[config.mk]
export PLATFORM = asap7
export DESIGN_NAME = zigbee_cordic_pipe
export DESIGN_NICKNAME = d
export VERILOG_FILES = /design/src/rtl/zigbee_cordic_pipe.sv
export SDC_FILE = /design/constraint.sdc
export NUM_CORES = 2
export LEC_CHECK = 0
export ABC_AREA = 1
export BUFFER_PORTS_ARGS = -buffer_cell BUFx2_ASAP7_75t_R
export CAP_MARGIN = 10
export CORE_MARGIN = 3
export CORE_UTILIZATION = 60
export CORNER = WC
export DETAILED_ROUTE_END_ITERATION = 10
export PLACE_DENSITY = 0.79
export SYNTH_ARGS = -nofsm -noshare
export SYNTH_HDL_FRONTEND = slang
export SYNTH_SLANG_ARGS = --single-unit
[constraint.sdc]
# times in ps, capacitances in fF
create_clock -name clk -period 2470 [get_ports clk]
set_input_delay 247 -clock clk [delete_from_list [all_inputs] [get_ports clk]]
set_output_delay 247 -clock clk [all_outputs]
set_load 1 [all_outputs]
[src/rtl/zigbee_cordic_pipe.sv]
// zigbee_cordic_pipe
//
// Fully pipelined CORDIC engine for the Zigbee demodulator.
//   mode_in = 0 (vectoring): (x, y, w) -> (K*|x+jy|, ~0, w + atan2(y, x))
//   mode_in = 1 (rotation) : (x, y, w) -> K * (x + jy) * e^(jw), w -> ~0
// A registered quadrant pre-rotation stage extends coverage to the full
// +/-pi range. It is followed by NB_STAGES registered micro-rotations.
// Latency is NB_STAGES+1 enabled cycles and throughput is one sample per
// enabled cycle. The gain K (about 1.6468) is not compensated.
//
// Ports:
//   clk       rising-edge clock
//   resetb    asynchronous active-low reset; clears every pipeline register
//   en        clock enable; 0 holds every register, including valid/outputs
//   mode_in   0 = vectoring, 1 = rotation (travels with the sample)
//   xin/yin   signed XY_SIZE-bit input vector
//   win       signed W_SIZE-bit phase (+/-pi = +/-2^(W_SIZE-1))
//   validIn   input sample valid
//   xout/yout signed XY_SIZE+2-bit result vector
//   wout      signed W_SIZE-bit result phase (wraps modulo 2^W_SIZE)
//   mode_out  mode of the sample on the outputs
//   validOut  result valid
//
// Handshake: valid-only streaming with no backpressure. A sample is accepted
// on every rising edge where en=1 and validIn=1. A result is presented
// whenever validOut=1. en=0 stalls the whole pipeline in place. Data
// registers load on every enabled edge regardless of valid, so output data
// is meaningful only while validOut=1.

module zigbee_cordic_pipe #(
  parameter int NB_STAGES = 12,
  parameter int XY_SIZE   = 12,
  parameter int W_SIZE    = 16
) (
  input  logic                      clk,
  input  logic                      resetb,
  input  logic                      en,
  input  logic                      mode_in,
  input  logic signed [XY_SIZE-1:0] xin,
  input  logic signed [XY_SIZE-1:0] yin,
  input  logic signed [W_SIZE-1:0]  win,
  input  logic                      validIn,
  output logic signed [XY_SIZE+1:0] xout,
  output logic signed [XY_SIZE+1:0] yout,
  output logic signed [W_SIZE-1:0]  wout,
  output logic                      mode_out,
  output logic                      validOut
);

  localparam int  XW   = XY_SIZE + 2;
  localparam real PI_R = 3.14159265358979323846;

  localparam logic signed [W_SIZE-1:0] HALF_PI     = W_SIZE'(1 << (W_SIZE - 2));
  localparam logic signed [W_SIZE-1:0] NEG_HALF_PI = -HALF_PI;

  // atan(2^-i) scaled so that pi maps to 2^(W_SIZE-1), rounded to nearest.
  function automatic int atan_code(input int i);
    real r;
    r = $atan(1.0 / real'(1 << i)) * real'(1 << (W_SIZE - 1)) / PI_R;
    return int'(r);
  endfunction

  logic signed [W_SIZE-1:0] atan_tab [NB_STAGES];

  for (genvar g = 0; g < NB_STAGES; g++) begin : g_atan
    localparam int ATAN_VAL = atan_code(g);
    assign atan_tab[g] = W_SIZE'(ATAN_VAL);
  end

  // Pipeline registers. Index 0 holds the pre-rotation result and index i+1
  // holds the output of micro-rotation i, so index NB_STAGES drives the ports.
  logic signed [XW-1:0]     x_q     [NB_STAGES+1];
  logic signed [XW-1:0]     y_q     [NB_STAGES+1];
  logic signed [W_SIZE-1:0] w_q     [NB_STAGES+1];
  logic                     mode_q  [NB_STAGES+1];
  logic                     valid_q [NB_STAGES+1];

  // Quadrant pre-rotation. Inputs are sign-extended by two guard bits, so
  // negating the most negative input code cannot overflow.
  logic signed [XW-1:0]     xin_ext, yin_ext;
  logic signed [XW-1:0]     pre_x, pre_y;
  logic signed [W_SIZE-1:0] pre_w;

  assign xin_ext = {{2{xin[XY_SIZE-1]}}, xin};
  assign yin_ext = {{2{yin[XY_SIZE-1]}}, yin};

  always_comb begin
    pre_x = xin_ext;
    pre_y = yin_ext;
    pre_w = win;
    if (!mode_in) begin
      // Vectoring: fold the left half-plane into the right half-plane.
      if (xin[XY_SIZE-1]) begin
        if (!yin[XY_SIZE-1]) begin
          pre_x = yin_ext;
          pre_y = -xin_ext;
          pre_w = win + HALF_PI;
        end else begin
          pre_x = -yin_ext;
          pre_y = xin_ext;
          pre_w = win - HALF_PI;
        end
      end
    end else begin
      // Rotation: bring the angle into [-pi/2, pi/2] with a quarter turn.
      if (win > HALF_PI) begin
        pre_x = -yin_ext;
        pre_y = xin_ext;
        pre_w = win - HALF_PI;
      end else if (win < NEG_HALF_PI) begin
        pre_x = yin_ext;
        pre_y = -xin_ext;
        pre_w = win + HALF_PI;
      end
    end
  end

  // Per-stage direction. Vectoring with y<0 and rotation with w>=0 both call
  // for the same update: x -= y>>>i, y += x>>>i, w -= atan.
  logic [NB_STAGES-1:0] ccw;

  always_comb begin
    ccw = '0;
    for (int i = 0; i < NB_STAGES; i++) begin
      ccw[i] = mode_q[i] ? ~w_q[i][W_SIZE-1] : y_q[i][XW-1];
    end
  end

  always_ff @(posedge clk or negedge resetb) begin
    if (!resetb) begin
      for (int i = 0; i <= NB_STAGES; i++) begin
        x_q[i]     <= '0;
        y_q[i]     <= '0;
        w_q[i]     <= '0;
        mode_q[i]  <= 1'b0;
        valid_q[i] <= 1'b0;
      end
    end else if (en) begin
      x_q[0]     <= pre_x;
      y_q[0]     <= pre_y;
      w_q[0]     <= pre_w;
      mode_q[0]  <= mode_in;
      valid_q[0] <= validIn;
      for (int i = 0; i < NB_STAGES; i++) begin
        // Both updates use the pre-update x and y of stage i.
        if (ccw[i]) begin
          x_q[i+1] <= x_q[i] - (y_q[i] >>> i);
          y_q[i+1] <= y_q[i] + (x_q[i] >>> i);
          w_q[i+1] <= w_q[i] - atan_tab[i];
        end else begin
          x_q[i+1] <= x_q[i] + (y_q[i] >>> i);
          y_q[i+1] <= y_q[i] - (x_q[i] >>> i);
          w_q[i+1] <= w_q[i] + atan_tab[i];
        end
        mode_q[i+1]  <= mode_q[i];
        valid_q[i+1] <= valid_q[i];
      end
    end
  end

  assign xout     = x_q[NB_STAGES];
  assign yout     = y_q[NB_STAGES];
  assign wout     = w_q[NB_STAGES];
  assign mode_out = mode_q[NB_STAGES];
  assign validOut = valid_q[NB_STAGES];

endmodule

# Yosys cells after proc, flatten, opt, wreduce, memory -nomap -nowiden
# Cells that the tools add are included.
# classes
muxes	63
n_addsub	75
order_cmp	2
n_bitwise	12
# ops
op	count
14-bit two-way mux	34
16-bit two-way mux	17
14-bit by 10-bit adder with 14-bit output	2
14-bit by 11-bit adder with 14-bit output	2
14-bit by 12-bit adder with 14-bit output	2
14-bit by 13-bit adder with 14-bit output	2
14-bit by 3-bit adder with 14-bit output	2
14-bit by 4-bit adder with 14-bit output	2
14-bit by 5-bit adder with 14-bit output	2
14-bit by 6-bit adder with 14-bit output	2
14-bit by 7-bit adder with 14-bit output	2
14-bit by 8-bit adder with 14-bit output	2
14-bit by 9-bit adder with 14-bit output	2
12-bit negation with 14-bit output	2
14-bit by 10-bit subtractor with 14-bit output	2
14-bit by 11-bit subtractor with 14-bit output	2
14-bit by 12-bit subtractor with 14-bit output	2
14-bit by 13-bit subtractor with 14-bit output	2
14-bit subtractor	2
14-bit by 3-bit subtractor with 14-bit output	2
14-bit by 4-bit subtractor with 14-bit output	2
14-bit by 5-bit subtractor with 14-bit output	2
14-bit by 6-bit subtractor with 14-bit output	2
14-bit by 7-bit subtractor with 14-bit output	2
other kinds (33)	57
# totals
in_bits	45
word_cells	217
output_inout_bits	46
reg_bits	598

# Depth between registers and ports, before layout
# depth
depth_word	4
mapped_depth	19
ltp_nobuf	17

# Worst setup path after synthesis
# No wires, ideal clock.
# synth_path
kind	register -> register
start	reg mode_q[11] (netlist bit)
end	reg x_q[153] (netlist bit)
required_time_ps	2432.3
synth_period_minus_slack_ps	806.3
arrival_time_ps	768.6
setup_ps	37.7
path_buffers	3
slack_ps	1663.7
stages_incl_launch_ff	19
path_cell_list	DFFASRHQNx1 > INVx1 > NAND2x2 > NAND2x2 > BUFx3 > BUFx2 > BUFx2 > AND2x2 > OAI21x1 > OA21x2 > FAx1 > FAx1 > INVx1 > NOR3x1 > OAI21x1 > OAI21x1 > AOI21x1 > XOR2x1 > AOI21x1
# synth_via
elab_chain_len	2
# synth_rtl
item	line_no	text
from (decl)	75	logic mode_q [NB_STAGES+1];
from (signal, indexed assignment)	155	mode_q[i+1] <= mode_q[i];
1-bit two-way mux	125	ccw[i] = mode_q[i] ? ~w_q[i][W_SIZE-1] : y_q[i][XW-1];
14-bit two-way mux	146	if (ccw[i]) begin
to (signal, indexed assignment)	147	x_q[i+1] <= x_q[i] - (y_q[i] >>> i);
to (signal, indexed assignment)	151	x_q[i+1] <= x_q[i] + (y_q[i] >>> i);
to (decl)	72	logic signed [XW-1:0] x_q [NB_STAGES+1];
# No other way between the ends.
# A chain may end at the register's enable or synchronous reset.

==> qor.yml <==
register_area_um2: 226
cts_setup_buffers: 0
grt_util_all_layers_pct: 9.58
yosysTopAreaCellShare_pct: 25.5
dr.first_iter.drc_count: 1187
mostFrequentLayoutCell: "INVx1"
route.detailed.drc: 0
cts_buffers: 38
io_buffers: 90
crit_family: "buffers and inverters"
r2r-end: "x_q[124]"
avgSynthCellArea_um2: 0.121
num_rows: 141
grt_pass1_wl_mm: 26.1
fin_cells: 8096
min_path_type: "register to register"
reg2reg_from: "mode_q[9]"
ant_nets: 0
yosys.area.top_type: "DFFASRHQNx1"
cp-start-kind: "primary input"
required_ps: 2574
drive_above_1_share_pct: 19.0
wl_per_cell_um: 1.96
die_w_um: 44.4
syn_to_final_growth_pct: 3.84
dieArea_um2: 1970
min_period_over_period_pct: 42.1
postLayoutCellArea_um2: 919
via_per_inst: 7.27
path_cells: "BUFx8 > BUFx6f > BUFx5 > BUFx5 > BUFx5 > BUFx3 > AND3x1 > AO21x1"
setup_violations: 0
mostFrequentLayoutCells: "INVx1, NOR2x1, NAND2x1, AO21x1"
crit_cells: 8
cp-end-kind: "register"
post_cts_resize_count: 0
worst-endpoint-arrival_ps: 1144
clkTransAtPathRegs_ps: 23
cts_buffer_depth: 3
clock-sinks: 595
yosys_most_used_dff: "DFFASRHQNx1"
async_reset_ff_share_pct: 100
tightest_slew_ps: 268
cp_slowest_cell: "BUFx5"
clock_tree.htree_level_count: 2
hold_viol: 0
nNetsFinal: 7813
hold_path_end: "wout[12]"
dr.pass1.iters: 4
m3_usage_pct: 21.9
drt-total-wl_mm: 15.9
rsz0062_at_grt: "false"
netlist_area_um2: 885
die_h_um: 44.4
hold_depth: 1
crit_type: "primary input to register"
hold_start: "wout[12]"
yosysUniqueCellTypes: 46
ys_seq_area_share_pct: 25.5
grt_busiest_layer: "M3"
start_util_pct: 60.6
use_m4_pct: 1.04
yosys_register_bits: 595
gp_congestion: 0.594
io_pins: 91
finalCriticalPeriod_ps: 1040
relSlewSlack_pct: 16.4
drv_cap: 0
vias: 58894
synthTopCellsByArea: "DFFASRHQNx1, XOR2x2, NOR2x1"
drv_slew: 0
grt_overflow_total: 0
multi_input_area_um2: 584
clk_latency_ps: 147
antenna_cells: 0
critical_path.most_common_cell: "BUFx5"
grt_pass1_vias: 54803
place_inst: 8027
rrSetupSlack_ps: 1598
grt_max_degree: 92
cts_tree: "built"
fillers: 7720
crit_path_max_incr_delay_ps: 142
status: "completed"
root_buffer: "BUFx8"
r2r_cells: 13
place_area_um2: 902
hpwlAfterDp_mm: 12.7
finalSetupTns_ps: 0
cp.buffers_inverters: 6
syn_inst: 7305
yosysWarnings: 1
clock_skew_ps: 15.6
holdBufCountCts: 0
path_max_fanout: 74
fin_util_pct: 62.9
fmax_mhz: 962
coreArea_um2: 1460
m2_usage_pct: 21.9
## metrics by stage
| step | hold WS (ps) | setup WS, ps |
|---|---|---|
| 4_1_cts | 82.9 | 1460 |
| 3_5_place_dp | 83.0 | 1311 |
| 6_report | 82.2 | 1430 |
| 5_1_grt | 85.3 | 1406 |
| 3_3_place_gp | 82.2 | 1311 |
| 2_1_floorplan | 79.0 | 1664 |
## logic make-up (layout without fill, tap and decap cells)
kind of cell,after synthesis,in the layout,synth area share [%]
flops,595,595,25.5
compound gates,2122,2122,25.7
xor+xnor,720,720,13.1
simple gates,2404,2404,25.6
other cells,1,595,0.00494
fa+ha+maj,73,73,1.53
buf+inv,1390,1234,8.52
## flip-flops by register name, indices dropped and copies added, names as in the netlist
signal	cells
w_q	192
x_q	166
mode_out	1
mode_q	12
xout	14
y_q	167
wout	16
valid_q	12
yout	14
validOut	1
## worst max-delay path by stage
stage	startpoint	end	slack, ps
after floorplan	mode_q[11]	x_q[153]	1664
after global placement	en	x_q[73]	1311
after detailed placement	en	x_q[73]	1311
after CTS	en	x_q[73]	1460
after global routing	en	x_q[125]	1406
final	en	x_q[73]	1430
## layout make-up
class                      count  area share (%)
multi-input combinational   5319            63.5
tie                          595            2.83
inverter                    1031            4.95
clock buffer                  51            1.49
timing repair buffer         134            1.22
tap                          353            1.12
sequential                   595            24.6
clock inverter                18           0.297
## routing by layer
| layer | up-vias | wire, um |
|---|---|---|
| M7 | - | 0 |
| M6 | 2 | 0 |
| M5 | 2 | 290 |
| M4 | 202 | 1090 |
| M3 | 2432 | 8680 |
| M2 | 32994 | 5840 |
| M1 | 23262 | - |
## synthesized netlist by cell type, drive strengths merged, types with 2 or more instances
library cell  number
AOI22             18
AND4               5
AOI21            534
BUF              359
AND3              92
OR4                7
AO32               2
AO21             728
MAJ               19
OA211              6
FA                54
XNOR2            129
OAI21            572
OA21             173
XOR2             591
AO22              10
NOR3              44
NAND3            110
AOI211            18
INV             1031
NAND2            784
OR3               73
NOR2            1017
OA22               6
AOI221             8
OR2               31
OAI22             32
AND2             240
DFFASRHQN        595
AO221             15
## worst register-to-register path: cells and delay by family, from the launching register on
kind	cells	stage delay, ps
compound gates	4	247
buf+inv	3	200
flops	1	140
simple gates	4	112
xor+xnor	2	134
Power is left out: the tool's default activity adds up to more than one toggle a clock period on the data nets, which glitch-free logic cannot reach.
